### src/rtl/alu_pkg.sv
// Shared encodings and the decoded-op record used between the decoder and
// the issue pipeline.
package alu_pkg;

    localparam int DATA_W    = 32;
    localparam int ALU_OPC_W = 4;

    localparam logic [ALU_OPC_W-1:0] ALU_ADD = 4'd0;
    localparam logic [ALU_OPC_W-1:0] ALU_SUB = 4'd1;
    localparam logic [ALU_OPC_W-1:0] ALU_SLL = 4'd2;
    localparam logic [ALU_OPC_W-1:0] ALU_XOR = 4'd3;
    localparam logic [ALU_OPC_W-1:0] ALU_SRL = 4'd4;
    localparam logic [ALU_OPC_W-1:0] ALU_SRA = 4'd5;
    localparam logic [ALU_OPC_W-1:0] ALU_OR  = 4'd6;
    localparam logic [ALU_OPC_W-1:0] ALU_AND = 4'd7;

    localparam logic [6:0] OPC_OP     = 7'b0110011;
    localparam logic [6:0] OPC_OP_IMM = 7'b0010011;
    localparam logic [6:0] OPC_LUI    = 7'b0110111;
    localparam logic [6:0] OPC_BRANCH = 7'b1100011;

    localparam logic [2:0] F3_ADD_SUB = 3'b000;
    localparam logic [2:0] F3_SLL     = 3'b001;
    localparam logic [2:0] F3_SLT     = 3'b010;
    localparam logic [2:0] F3_SLTU    = 3'b011;
    localparam logic [2:0] F3_XOR     = 3'b100;
    localparam logic [2:0] F3_SR      = 3'b101;
    localparam logic [2:0] F3_OR      = 3'b110;
    localparam logic [2:0] F3_AND     = 3'b111;
    localparam logic [2:0] F3_BEQ     = 3'b000;
    localparam logic [2:0] F3_BNE     = 3'b001;

    localparam logic [6:0] F7_BASE = 7'b0000000;
    localparam logic [6:0] F7_ALT  = 7'b0100000;

    typedef struct packed {
        logic [ALU_OPC_W-1:0] opcode;
        logic [DATA_W-1:0]    a;
        logic [DATA_W-1:0]    b;
        logic [4:0]           rd;
        logic                 we;
        logic                 is_beq;
        logic                 is_bne;
        logic                 illegal;
        logic [DATA_W-1:0]    br_target;
    } dec_op_t;

    function automatic logic [DATA_W-1:0] b_imm(input logic [31:0] instr);
        return {{19{instr[31]}}, instr[31], instr[7], instr[30:25], instr[11:8], 1'b0};
    endfunction

endpackage

### src/rtl/alu_issue_decode.sv
// Combinational RV32I decode into ALU opcode, operands and writeback sideband.
module alu_issue_decode
    import alu_pkg::*;
(
    input  logic [31:0]       instr,
    input  logic [DATA_W-1:0] rs1,
    input  logic [DATA_W-1:0] rs2,
    input  logic [DATA_W-1:0] pc,
    output dec_op_t           op
);

    logic [6:0]           opc;
    logic [2:0]           f3;
    logic [6:0]           f7;
    logic [4:0]           rd;
    logic [DATA_W-1:0]    imm_i;
    logic                 legal;
    logic                 writes;
    logic                 beq;
    logic                 bne;
    logic [ALU_OPC_W-1:0] aop;
    logic [DATA_W-1:0]    a;
    logic [DATA_W-1:0]    b;

    assign opc   = instr[6:0];
    assign f3    = instr[14:12];
    assign f7    = instr[31:25];
    assign rd    = instr[11:7];
    assign imm_i = {{20{instr[31]}}, instr[31:20]};

    always_comb begin
        legal  = 1'b1;
        writes = 1'b1;
        beq    = 1'b0;
        bne    = 1'b0;
        aop    = ALU_ADD;
        a      = rs1;
        b      = rs2;
        case (opc)
            OPC_OP: begin
                case (f3)
                    F3_ADD_SUB: begin
                        if (f7 == F7_ALT)       aop = ALU_SUB;
                        else if (f7 != F7_BASE) legal = 1'b0;
                    end
                    F3_SLL: begin
                        aop = ALU_SLL;
                        b   = {27'b0, rs2[4:0]};
                        if (f7 != F7_BASE) legal = 1'b0;
                    end
                    F3_XOR: begin
                        aop = ALU_XOR;
                        if (f7 != F7_BASE) legal = 1'b0;
                    end
                    F3_SR: begin
                        b = {27'b0, rs2[4:0]};
                        if (f7 == F7_ALT)       aop = ALU_SRA;
                        else if (f7 == F7_BASE) aop = ALU_SRL;
                        else                    legal = 1'b0;
                    end
                    F3_OR: begin
                        aop = ALU_OR;
                        if (f7 != F7_BASE) legal = 1'b0;
                    end
                    F3_AND: begin
                        aop = ALU_AND;
                        if (f7 != F7_BASE) legal = 1'b0;
                    end
                    default: legal = 1'b0;
                endcase
            end
            OPC_OP_IMM: begin
                b = imm_i;
                case (f3)
                    F3_ADD_SUB: aop = ALU_ADD;
                    F3_XOR:     aop = ALU_XOR;
                    F3_OR:      aop = ALU_OR;
                    F3_AND:     aop = ALU_AND;
                    F3_SLL: begin
                        aop = ALU_SLL;
                        b   = {27'b0, instr[24:20]};
                        if (f7 != F7_BASE) legal = 1'b0;
                    end
                    F3_SR: begin
                        b = {27'b0, instr[24:20]};
                        if (f7 == F7_ALT)       aop = ALU_SRA;
                        else if (f7 == F7_BASE) aop = ALU_SRL;
                        else                    legal = 1'b0;
                    end
                    default: legal = 1'b0;
                endcase
            end
            OPC_LUI: begin
                a = '0;
                b = {instr[31:12], 12'b0};
            end
            OPC_BRANCH: begin
                aop    = ALU_SUB;
                writes = 1'b0;
                if (f3 == F3_BEQ)      beq = 1'b1;
                else if (f3 == F3_BNE) bne = 1'b1;
                else                   legal = 1'b0;
            end
            default: legal = 1'b0;
        endcase
    end

    // Illegal ops still flow down the pipe as a harmless ADD 0+0.
    always_comb begin
        op.opcode    = legal ? aop : ALU_ADD;
        op.a         = legal ? a : '0;
        op.b         = legal ? b : '0;
        op.rd        = (legal && writes) ? rd : 5'd0;
        op.we        = legal && writes && (rd != 5'd0);
        op.is_beq    = legal && beq;
        op.is_bne    = legal && bne;
        op.illegal   = !legal;
        op.br_target = pc + b_imm(instr);
    end

endmodule

### src/rtl/alu_issue_unit.sv
// Two-stage ALU requester: E drives the external ALU, W captures its result
// plus writeback/branch sideband for the downstream consumer.
module alu_issue_unit
    import alu_pkg::*;
#(
    parameter int XLEN  = 32,
    parameter int OPC_W = 4
) (
    input  logic             clk,
    input  logic             rst_n,
    input  logic             in_valid,
    output logic             in_ready,
    input  logic [31:0]      in_instr,
    input  logic [XLEN-1:0]  in_rs1,
    input  logic [XLEN-1:0]  in_rs2,
    input  logic [XLEN-1:0]  in_pc,
    output logic [OPC_W-1:0] alu_opcode,
    output logic [XLEN-1:0]  alu_a,
    output logic [XLEN-1:0]  alu_b,
    input  logic [XLEN-1:0]  alu_y,
    input  logic             alu_zero,
    output logic             out_valid,
    input  logic             out_ready,
    output logic [XLEN-1:0]  out_result,
    output logic [4:0]       out_rd,
    output logic             out_we,
    output logic             out_br_taken,
    output logic [XLEN-1:0]  out_br_target,
    output logic             out_illegal
);

    dec_op_t dec;
    dec_op_t e_q;
    logic    valid_e;
    logic    valid_w;
    logic    adv_e;
    logic    adv_w;
    logic    in_fire;

    alu_issue_decode u_decode (
        .instr (in_instr),
        .rs1   (in_rs1),
        .rs2   (in_rs2),
        .pc    (in_pc),
        .op    (dec)
    );

    // A transfer happens on an edge where valid and ready are both high; a
    // stage advances when it is empty or the stage after it is advancing.
    assign adv_w    = !valid_w || out_ready;
    assign adv_e    = !valid_e || adv_w;
    assign in_ready = adv_e;
    assign in_fire  = in_valid && adv_e;

    // E keeps its last contents when emptied so the ALU inputs never glitch.
    always_ff @(posedge clk or negedge rst_n) begin
        if (!rst_n) begin
            valid_e <= 1'b0;
            e_q     <= '0;
        end else if (adv_e) begin
            valid_e <= in_fire;
            if (in_fire) e_q <= dec;
        end
    end

    assign alu_opcode = e_q.opcode;
    assign alu_a      = e_q.a;
    assign alu_b      = e_q.b;

    always_ff @(posedge clk or negedge rst_n) begin
        if (!rst_n) begin
            valid_w       <= 1'b0;
            out_result    <= '0;
            out_rd        <= '0;
            out_we        <= 1'b0;
            out_br_taken  <= 1'b0;
            out_br_target <= '0;
            out_illegal   <= 1'b0;
        end else if (adv_w) begin
            valid_w <= valid_e;
            if (valid_e) begin
                out_result    <= alu_y;
                out_rd        <= e_q.rd;
                out_we        <= e_q.we;
                out_br_taken  <= (e_q.is_beq && alu_zero) || (e_q.is_bne && !alu_zero);
                out_br_target <= e_q.br_target;
                out_illegal   <= e_q.illegal;
            end
        end
    end

    assign out_valid = valid_w;

endmodule

### config.mk
export PLATFORM = ihp-sg13g2
export DESIGN_NAME = alu_issue_unit
export DESIGN_NICKNAME = d
export VERILOG_FILES = /design/src/rtl/alu_pkg.sv /design/src/rtl/alu_issue_decode.sv /design/src/rtl/alu_issue_unit.sv
export SDC_FILE = /design/constraint.sdc
export NUM_CORES = 1
export LEC_CHECK = 0
export ABC_AREA = 1
export ABC_CLOCK_PERIOD_IN_PS = 3320
export BUFFER_PORTS_ARGS = -buffer_cell sg13g2_buf_4
export CORE_UTILIZATION = 36
export DETAILED_ROUTE_END_ITERATION = 12
export GPL_ROUTABILITY_DRIVEN = 0
export HOLD_SLACK_MARGIN = 0.15
export PLACE_DENSITY = 0.57
export REMOVE_ABC_BUFFERS = 1
export SYNTH_ARGS = -nofsm -noshare
export SYNTH_HDL_FRONTEND = slang
export SYNTH_SLANG_ARGS = --single-unit
### constraint.sdc
create_clock -name clk -period 3.32 [get_ports clk]
set_clock_uncertainty 0.05 [all_clocks]
set_input_delay 0.166 -clock clk [delete_from_list [all_inputs] [get_ports clk]]
set_output_delay 0.166 -clock clk [all_outputs]
set_load 0.02 [all_outputs]
After elaboration in Yosys (flattened, before gate mapping)
Cells that the tools add are included. W data, S select, Z words.

Logic and storage cells: 79. Bits of input ports: 165. Flip-flop bits (word level): 183. Output and inout port bits: 142.

$add $sub $neg: 1. Eq/ne operators: 10. Reductions and logical operators: 23. Multiplexer cells: 28.

Operator list (count): $mux W32 (5); $pmux W32 S3 (1); $add A32 B32 Y32 (1); $pmux W4 S6 (1); $eq A7 B6 Y1 const B (3); $pmux W4 S5 (1); $eq A3 B3 Y1 const B (4); $mux W1 (12); $pmux W4 S3 (1); $mux W4 (2); $reduce_or A4 Y1 (2); $eq A7 B5 Y1 const B (1); $eq A7 B7 Y1 const B (1); $logic_and A1 B1 Y1 (7); $logic_not A7 Y1 (1); $reduce_bool A7 Y1 (1); $pmux W1 S3 (2); $mux W5 (1); $reduce_bool A5 Y1 (1); $logic_not A1 Y1 (4); $pmux W1 S4 (1); $reduce_and A2 Y1 (2); $eq A3 B1 Y1 const B (1); $logic_not A3 Y1 (1); other kinds (3) (5).

Depth between registers and ports, before layout
Gate-level depths: netlist of the first run.

Depth in word-level cells: 7. Mapped depth: 25.

By module
From an unflattened synthesis of the first run, not the netlist that was laid out.

Cells, all modules: 1310. Area total of the unflattened synthesis: 19297.4 µm².

By module, submodules not included: alu_issue_unit (seq. area each 8965.0 µm², times used 1, area each 15099.4 µm², cells each 857); alu_issue_decode (seq. area each 0.0 µm², times used 1, area each 4198.0 µm², cells each 453).

Worst setup path after synthesis of the first run
Ideal clock, no wire load.

Path kind: in2reg. Start point: in in_pc[1]. End point: reg e_q[29] (netlist name). Setup time: 0.119 ns. Data arrival time: 1.653 ns. Path slack: 1.499 ns. Stages on the path: 25. Cell sequence: nand2_2 > o21ai_1 > nand2_2 > nand2_2 > nand3_1 > nand2_2 > nand3_1 > nand2_2 > nand3_1 > nand2_2 > nand3_1 > nand2_2 > nand3_1 > nand2_2 > nand2_2 > nand2_2 > nand2_2 > nand2_2 > nand2_2 > nand2_2 > nand2_2 > nand2_1 > nand2_2 > nand3_1 > nand2_2.

Word-level cells in the longest chain between the ends: 1.

RTL lines: from (decl) (line alu_issue_unit.sv:16) `input logic [XLEN-1:0] in_pc,`; $add A32 B32 Y32 (line alu_issue_decode.sv:118) `op.br_target = pc + b_imm(instr);`; to (signal assigned) (line alu_issue_unit.sv:59) `e_q <= '0;`; to (signal assigned) (line alu_issue_unit.sv:62) `if (in_fire) e_q <= dec;`; to (decl) (line alu_issue_unit.sv:33) `dec_op_t e_q;`.

Every way passes these cells. A chain may end at the register's enable or synchronous reset.

Worst setup path after layout of the first run
Start point: in in_instr[9]. End point: reg e_q[30] (netlist name).

Word-level cells in the longest chain between the ends: 1.

RTL lines: from (decl) (line alu_issue_unit.sv:13) `input logic [31:0] in_instr,`; $add A32 B32 Y32 (line alu_issue_decode.sv:118).

Every way passes these cells.

==> run_results.csv, run 1 <==
group,metric,value,unit
run_status,status,"finished with violations",
run_status,violations,"fanout limit",
pwr,switchingPower,1312,uW
global_route,grt_max_degree,17,
pwr,p_sw_frac,0.1968,
placement,port-buffer-count,305,
logic_synthesis,synth_top_area_cell,"dfrbpq_1",
cts,cts_tree,"done",
cts,insertion_delay,0.37,ns
cts,root_buffer,"buf_8",
timing,tns,0,ns
cts,cts_buffers,49,
critical_path,required,3.52,ns
finish,n_fill_cell,2364,
global_route,overflow,0,
pwr,clkPwrFrac,0.326,
logic_synthesis,synth_cell_types,35,
logic_synthesis,synth_commonest_cells,"dfrbpq_1 (182), nand2_1 (121), buf_1 (112), o21ai_1 (110), inv_1 (105)",
timing,slew_headroom,0.8497,
global_route,track_usage,0.09224,
timing,worstMarginPinSlew,0.3768,ns
floorplan,die-area,0.06291,sq mm
critical_path,crit_fanout,5,
timing,drv_fanout,1,
floorplan,core_area,0.04562,sq mm
floorplan,die_y,250.8,um
detailed_routing,wl_metal4,802,um
global_route,grt_pass1_wl,66190,um
floorplan,tap_cells,0,
pwr,internal_power,5353,uW
logic_synthesis,synth_area_leaders,"dfrbpq_1 (53%), mux2_1 (6.5%), o21ai_1 (6.0%), nand2_1 (5.2%), buf_1 (4.8%)",
logic_synthesis,syn_area,0.01677,sq mm
pwr,p_per_area,261.0,mW/mm^2
logic_synthesis,syn-mean-instance-area,16.44,sq um
detailed_routing,drt-initial-drc-count,390,
global_route,antenna_found_initial,0,
pwr,ir_worst_vdd,0.003945,V
detailed_routing,ant_nets,0,
finish,area.growth.synth_to_final,52.33,%
finish,utilization,0.5599,
worst_hold_path,hold_class,"input pin to register",
cts,cts_setup_buffers,0,
finish,antenna_cells,0,
cts,clock-sinks,182,
timing,setup_violations,0,
logic_synthesis,ys_ff_latch,182,
floorplan,start_util,0.3676,
logic_synthesis,synth-main-ff-cell,"dfrbpq_1",
finish,nets,1709,
cts,clkTransAtPathRegs,0.03,ns
timing,fmax,339.4,MHz
cts,cts_resized,0,
logic_synthesis,ys_seq_area_frac,0.5317,
detailed_routing,routed-wl-metal3,21200,um
floorplan,die_w,250.8,um
detailed_routing,metal2_length,22320,um
critical_path,path_class,"input pin to register",
pwr,combPwrFrac,0.165,
detailed_routing,drc,0,
cts,cts_max_path_buffers,3,
detailed_routing,wl_per_cell,28.56,um
detailed_routing,totalWireLength,44320,um
logic_synthesis,synth_top_cell_area_share,0.5317,
detailed_routing,drt-vias-per-instance,5.477,
critical_path,arrival,3.15,ns
detailed_routing,first_pass_iters,4,
logic_synthesis,synthCells,1020,
cts,cts_hold_buf,190,
flow_run,timing.max_cap.violations,0,
pwr,leakagePower,1.514,uW
detailed_routing,vias,8500,
global_route,grt_pass1_vias,9100,
timing,fin_crit_sh,0.8875,
timing,maxSlewViolCount,0,
pwr,seq_power_share,0.509,
logic_synthesis,yosys_warnings,1,
critical_path,cp-end-kind,"register",
timing,rsz0062_at_grt,"false",
placement,dp_hpwl,33040,um
floorplan,boundaryPins,307,
timing,hold_viol,0,
floorplan,rows,56,
cts,htreeDepth,5,
pwr,totalPowerFinal,6667,uW
finish,drive_gt1_frac,0.2558,
timing,fin_crit,2.946,ns
critical_path,crit_path_start_kind,"input pin",
logic_synthesis,yosysMostFrequentCell,"dfrbpq_1",
[cell usage in the layout, fill, tap and decap left out, types with 2 or more instances in the layout]
cell and instances:
buf_4 305, dlygate4sd3_1 190, dfrbpq_1 182, nand2_1 121, inv_1 115, o21ai_1 110, buf_1 96, nand3_1 61
mux2_1 60, nor2_1 55, a21oi_1 50, buf_8 33, nand2_2 28, xor2_1 21, xnor2_1 20, a221oi_1 20
buf_16 16, a22oi_1 15, nand2b_1 11, nor3_1 11, nor2b_1 6, inv_2 4, and3_1 3, nand3b_1 3
nor2_2 3, or2_2 2, a21oi_2 2
[final cells by class]
type                            count  area, sq um  area share
Sequential cell                   182         8916      0.3491
Timing Repair Buffer              592         8236      0.3224
Multi-Input combinational cell    608         6207      0.2430
Clock buffer                       49         1504     0.05889
Inverter                          110        618.7     0.02422
Clock inverter                     10        54.43    0.002131
Tie cell                            1        7.258   0.0002841
[power by group through the flow]
| stage | clock network (uW) | logic (uW) | registers [uW] |
|---|---|---|---|
| 2_1_floorplan | 0 | 354 | 3500 |
| 3_3_place_gp | 0 | 942 | 3420 |
| 3_5_place_dp | 0 | 944 | 3420 |
| 4_1_cts | 2210 | 1110 | 3400 |
| 5_1_grt | 2320 | 1190 | 3420 |
| 6_report | 2170 | 1100 | 3390 |
[sequential cells by signal (all words and copies together) (netlist names), 3 cells and up]
register,flops
out_result,32
out_br_target,32
e_q,41
alu_b,32
out_rd,5
alu_opcode,3
alu_a,32
[logic make-up (layout without fill, tap and decap cells)]
| family | Yosys count | in the layout | share of synthesized area |
|---|---|---|---|
| AND/OR/NAND/NOR | 309 | 309 | 0.1537 |
| other | 1 | 1 | 0.0004328 |
| XOR/XNOR | 41 | 41 | 0.03549 |
| flip-flops | 182 | 182 | 0.5317 |
| buffers and inverters | 229 | 761 | 0.09771 |
| multiplexers | 60 | 60 | 0.06492 |
| AO/OA/AOI/OAI | 198 | 198 | 0.1161 |
[worst max-delay path: stages]
cell	delay, ns
dlygate4sd3_1	0.37
buf_4	0.11
xor2_1	0.14
nand2_1	0.07
nand2_1	0.06
nand3_1	0.14
nand2_2	0.06
nand3_1	0.11
nand2_2	0.05
nand3_1	0.11
a21oi_2	0.13
nand4_1	0.13
nand2_2	0.08
nand2_2	0.05
nand2_2	0.05
nand2_1	0.05
nand2_1	0.07
nand2_2	0.05
nand2_2	0.04
nand2_1	0.05
nand2_1	0.06
nand2_2	0.06
nand2_1	0.05
nand2_2	0.05
dlygate4sd3_1	0.39
nand3_1	0.04
dlygate4sd3_1	0.39
nand2_2	0.04
[stage by stage]
step	std cells	area, sq um	hold slack [ns]	setup slack [ns]
finish	1552	25540	0.1649	0.3735
global route	1552	25540	0.1634	0.1398
CTS	1552	25540	0.1537	0.4435
detailed placement	1303	20880	0.2338	1.065
global placement	1303	20880	0.2307	1.134
floorplan	901	15750	0.2130	-1.579
[path summary, 6_finish.rpt]
kind / startpoint / end / slack [ns] / cells after the start
worst max-delay path: in_instr[9] / e_q[30] / 0.37 / 28
worst min-delay path: in_pc[10] / e_q[11] / 0.16 / 6
worst max register to register: out_valid / e_q[30] / 1.03 / 11
worst min register to register: alu_b[13] / alu_b[13] / 0.24 / 2
max in group asynchronous: rst_n / alu_a[25] / 1.90 / 6
min in group asynchronous: rst_n / out_result[2] / 0.49 / 3
[metal layers]
layer	global-route usage	vias to the layer above	share of wire
Metal3	0.1551	124	0.48
Metal2	0.2182	3866	0.50
Metal4	0.001445	2	0.018
Metal5	0	-	0.000090
Metal1	-	4508	-
(Power assumes the default switching activity.)
==> run 2: changes to the inputs <==
--- a/config.mk
+++ b/config.mk
@@ -13,6 +13,7 @@
 export GPL_ROUTABILITY_DRIVEN = 0
 export HOLD_SLACK_MARGIN = 0.15
 export PLACE_DENSITY = 0.57
+export RECOVER_POWER = 50
 export REMOVE_ABC_BUFFERS = 1
 export SYNTH_ARGS = -nofsm -noshare
 export SYNTH_HDL_FRONTEND = slang
==> run_results.csv, run 2 (synthesis results as in run 1) <==
group,metric,value,unit
run_status,status,"finished with violations",
run_status,violations,"fanout limit",
placement,place_inst,1303,
critical_path,arrival,3.15,ns
cts,root_buffer,"buf_8",
detailed_routing,ant_nets,0,
detailed_routing,vias,8478,
floorplan,tap_cells,0,
global_route,grt_pass1_vias,9100,
critical_path,cp_slowest_cell,"dlygate4sd3_1",
pwr,p_per_area,266.3,mW/mm^2
critical_path,cp_common_cell,"nand2_2",
critical_path,required,3.52,ns
timing,fmax,339.5,MHz
global_route,grt_pass1_wl,66190,um
timing,hold_viol,0,
global_route,overflow,0,
detailed_routing,totalWireLength,44350,um
critical_path,rrSetupSlack,1.03,ns
detailed_routing,wl_per_cell,28.58,um
detailed_routing,drt-vias-per-instance,5.463,
pwr,switchingPower,1298,uW
worst_hold_path,whs_path_depth,6,
timing,fin_crit,2.945,ns
finish,regMostFlops,"e_q",
timing,drv_fanout,1,
finish,largest_register_ffs,41,
timing,rsz0062_at_grt,"false",
finish,utilization,0.5375,
cts,cts_max_path_buffers,3,
timing,hold_ws,0.1657,ns
cts,clock-sinks,182,
timing,slew_headroom,0.8512,
timing,setup_violations,0,
floorplan,rows,56,
finish,antenna_cells,0,
placement,dp_hpwl,33040,um
critical_path,reg2reg_depth,11,
critical_path,endpoint,"e_q[30]",
cts,htreeDepth,5,
critical_path,r2r_end,"e_q[30]",
cts,cts_tree,"done",
finish,area.growth.synth_to_final,46.22,%
global_route,grt_max_degree,17,
timing,fin_crit_sh,0.8872,
detailed_routing,wl_metal4,815,um
detailed_routing,drc,0,
cts,cts_resized,0,
worst_hold_path,hold_class,"input pin to register",
floorplan,die_w,250.8,um
cts,insertion_delay,0.37,ns
flow_run,timing.max_cap.violations,0,
critical_path,path_class,"input pin to register",
critical_path,reg2reg_from,"out_valid",
critical_path,critPathLaunch,"in_instr[9]",
pwr,seq_power_share,0.518,
floorplan,boundaryPins,307,
cts,cts_buffers,49,
detailed_routing,routed-wl-metal3,21190,um
critical_path,cp-end-kind,"register",
pwr,totalPowerFinal,6531,uW
floorplan,core_area,0.04562,sq mm
critical_path,cpPeakStageDelay,0.39,ns
finish,drive_gt1_frac,0.1643,
pwr,p_sw_frac,0.1988,
pwr,internal_power,5231,uW
finish,final_common_cell,"buf_1",
critical_path,crit_path_start_kind,"input pin",
placement,port-buffer-count,305,
pwr,combPwrFrac,0.150,
finish,finalNonFillerCells,1552,
finish,nets,1709,
finish,final_cell_mix,"buf_1 (237), dlygate4sd3_1 (190), dfrbpq_1 (182)",
detailed_routing,first_pass_iters,4,
floorplan,die_y,250.8,um
global_route,antenna_found_initial,0,
detailed_routing,drt-initial-drc-count,366,
pwr,ir_worst_vdd,0.004139,V
pwr,clkPwrFrac,0.333,
worst_hold_path,min_from,"in_pc[10]",
global_route,track_usage,0.09224,
critical_path,crit_fanout,5,
detailed_routing,metal2_length,22340,um
timing,tns,0,ns
cts,clkTransAtPathRegs,0.03,ns
floorplan,die-area,0.06291,sq mm
pwr,leakagePower,1.538,uW
timing,worstMarginPinSlew,0.3731,ns
floorplan,start_util,0.3676,
timing,maxSlewViolCount,0,
run 2: repair_timing:
item	CTS	global route
hold buffers	190	0
hold endpoints to repair	144	0
setup buffers	0	0
setup endpoints to repair	0	0
run 2: worst min-delay path by stage:
stage,to,slack [ns]
floorplan,alu_a[0],0.21
global placement,out_valid,0.23
detailed placement,alu_b[25],0.23
CTS,e_q[11],0.15
global route,e_q[7],0.16
finish,e_q[11],0.17
run 2: power by group through the flow:
stage                     logic, uW  registers (uW)  clock network [uW]
after global routing           1070            3400                2320
after detailed placement        944            3420                   0
after CTS                      1110            3400                2210
after floorplan                 354            3500                   0
after global placement          942            3420                   0
final                           978            3380                2170
run 2: worst max-delay path, delay by kind of cell:
family	cells	cell delay, ns
and+or+nand+nor	22	1.47
buffers and inverters	4	1.26
AOI/OAI and AO/OA	1	0.12
xor gates and xnor gates	1	0.14
run 2: through the flow:
stage | area (sq um) | setup WS [ns]
CTS | 25540 | 0.4435
detailed placement | 20880 | 1.065
global placement | 20880 | 1.134
global route | 24520 | 0.1398
finish | 24520 | 0.3745
floorplan | 15750 | -1.579
run 2: metal layers:
layer | track usage | part of all wire
Metal5 | 0 | 0.000090
Metal4 | 0.001445 | 0.018
Metal3 | 0.1551 | 0.48
Metal2 | 0.2182 | 0.50
run 2: layout make-up:
type / instances / area [sq um]
clock inverters: 10 / 54.43
multi-input cells: 608 / 6207
repair buffers: 592 / 7212
fillers: 2480 / 21100
inverters: 110 / 618.7
clock buffers: 49 / 1504
tie cells: 1 / 7.258
flip-flops and latches: 182 / 8916
==> run 3: changes to the inputs <==
==> constraint.sdc (replaced) <==
create_clock -name clk -period 3.32 [get_ports clk]
set_clock_uncertainty 0.05 [all_clocks]
set_input_delay 0.332 -clock clk [delete_from_list [all_inputs] [get_ports clk]]
set_output_delay 0.332 -clock clk [all_outputs]
set_load 0.02 [all_outputs]
==> run_results.csv, run 3 (synthesis results as in run 1) <==
group,metric,value,unit
critical_path,arrival,2.52,ns
critical_path,cp_common_cell,"nand2_2",
floorplan,start_util,0.3676,
critical_path,crit_fanout,5,
cts,htreeDepth,5,
floorplan,die_y,250.8,um
finish,stdcell_area,0.02291,sq mm
critical_path,cp_top_family,"simple AND/OR/NAND/NOR gates",
finish,nets,1608,
critical_path,crit_path_start_kind,"input pin",
floorplan,die-area,0.06291,sq mm
cts,cts_resized,0,
cts,insertion_delay,0.37,ns
detailed_routing,vias,8022,
critical_path,cp_slowest_cell,"dlygate4sd3_1",
timing,rsz0062_at_grt,"false",
run_status,violations,"fanout limit",
detailed_routing,totalWireLength,41680,um
worst_hold_path,whs_path_depth,3,
critical_path,reg2reg_from,"out_valid",
detailed_routing,drt-initial-drc-count,265,
finish,area.growth.synth_to_final,36.65,%
critical_path,cp-end-kind,"register",
critical_path,cpPeakStageDelay,0.36,ns
floorplan,tap_cells,0,
global_route,track_usage,0.08690,
finish,drive_gt1_frac,0.1751,
critical_path,crit_buf_inv,2,
pwr,leakagePower,1.592,uW
timing,fmax,431.2,MHz
placement,dpl_cell_area,0.02085,sq mm
finish,final_cell_mix,"buf_1 (233), dfrbpq_1 (182), buf_4 (163)",
finish,utilization,0.5023,
cts,cts_buffers,49,
critical_path,r2r_end,"alu_b[18]",
floorplan,core_area,0.04562,sq mm
timing,fin_crit,2.319,ns
worst_hold_path,min_to,"alu_b[8]",
cts,clkTransAtPathRegs,0.03,ns
timing,maxSlewViolCount,0,
floorplan,rows,56,
placement,port-buffer-count,305,
detailed_routing,drt-vias-per-instance,5.529,
detailed_routing,ant_nets,0,
timing,fin_crit_sh,0.6985,
cts,cts_tree,"done",
critical_path,required,3.52,ns
worst_hold_path,min_from,"in_instr[28]",
critical_path,path_class,"input pin to register",
global_route,overflow,0,
worst_hold_path,hold_class,"input pin to register",
detailed_routing,first_pass_iters,4,
global_route,grt_pass1_vias,8848,
timing,setup_violations,0,
run_status,status,"finished with violations",
floorplan,boundaryPins,307,
critical_path,rrSetupSlack,1.59,ns
timing,drv_fanout,1,
timing,worstMarginPinSlew,0.4755,ns
floorplan,die_w,250.8,um
pwr,ir_worst_vdd,0.005902,V
finish,largest_register_ffs,41,
timing,hold_viol,0,
critical_path,reg2reg_depth,9,
cts,root_buffer,"buf_8",
finish,antenna_cells,0,
cts,clock-sinks,182,
global_route,grt_pass1_wl,62940,um
timing,slew_headroom,0.8104,
cts,cts_max_path_buffers,3,
detailed_routing,drc,0,
pwr,p_per_area,279.9,mW/mm^2
global_route,grt_max_degree,17,
detailed_routing,wl_per_cell,28.72,um
finish,regMostFlops,"e_q",
finish,final_common_cell,"buf_1",
global_route,antenna_found_initial,0,
timing,hold_ws,0.1647,ns
flow_run,timing.max_cap.violations,0,
placement,dp_hpwl,32950,um
run 3: changes by cell type in the layout (fill, tap and decap cells not counted), sizes merged:
| cell | before | now |
|---|---|---|
| dlygate4sd3 | 190 | 94 |
| buf | 450 | 445 |
run 3: layer usage:
metal	vias up	global-route usage	routed length (um)
Metal5	-	0	10
Metal4	2	0	622
Metal3	73	0.1562	20880
Metal2	3657	0.1942	20170
Metal1	4290	-	-
run 3: final cells by class:
cell class	instances	area [sq um]
Fill cell	2616	22710
Tie cell	1	7.258
Clock inverter	10	54.43
Sequential cell	182	8916
Clock buffer	49	1504
Timing Repair Buffer	491	5607
Inverter	110	618.7
Multi-Input combinational cell	608	6207
run 3: metrics by stage:
step                setup TNS [ns]  power, uW  cells  setup WS, ns
finish                           0       6415   1451         1.001
global route                     0       6659   1451        0.7536
CTS                              0       6604   1451         1.003
detailed placement               0       4360   1298        0.9408
global placement                 0       4358   1298         1.010
floorplan                  -101.95       3857    901        -1.706
run 3: worst max path at each step:
stage / start / to / slack, ns / cells after the start
2_1_floorplan: out_ready / alu_opcode[1] / -1.71 / 7
3_5_place_dp: in_instr[0] / alu_b[18] / 0.94 / 13
3_3_place_gp: in_instr[9] / e_q[30] / 1.01 / 25
6_report: in_instr[9] / e_q[30] / 1.00 / 26
5_1_grt: in_instr[9] / e_q[30] / 0.75 / 25
4_1_cts: in_instr[8] / e_q[29] / 1.00 / 26
run 3: power by group:
part / internal (uW) / switching [uW]
combinational: 418 / 458
clock: 1440 / 716
sequential: 3290 / 87.8
run 3: worst reg2reg max path, delay by kind of cell, from the launching register on:
kind,cells,stage delay (ns)
simple gates,4,0.55
flops,1,0.17
buf+inv,4,0.71
compound gates,1,0.11
run 3: repair_timing:
action | CTS | global route
hold buffers | 94 | 0
setup buffers | 0 | 0
hold endpoints to repair | 91 | 0
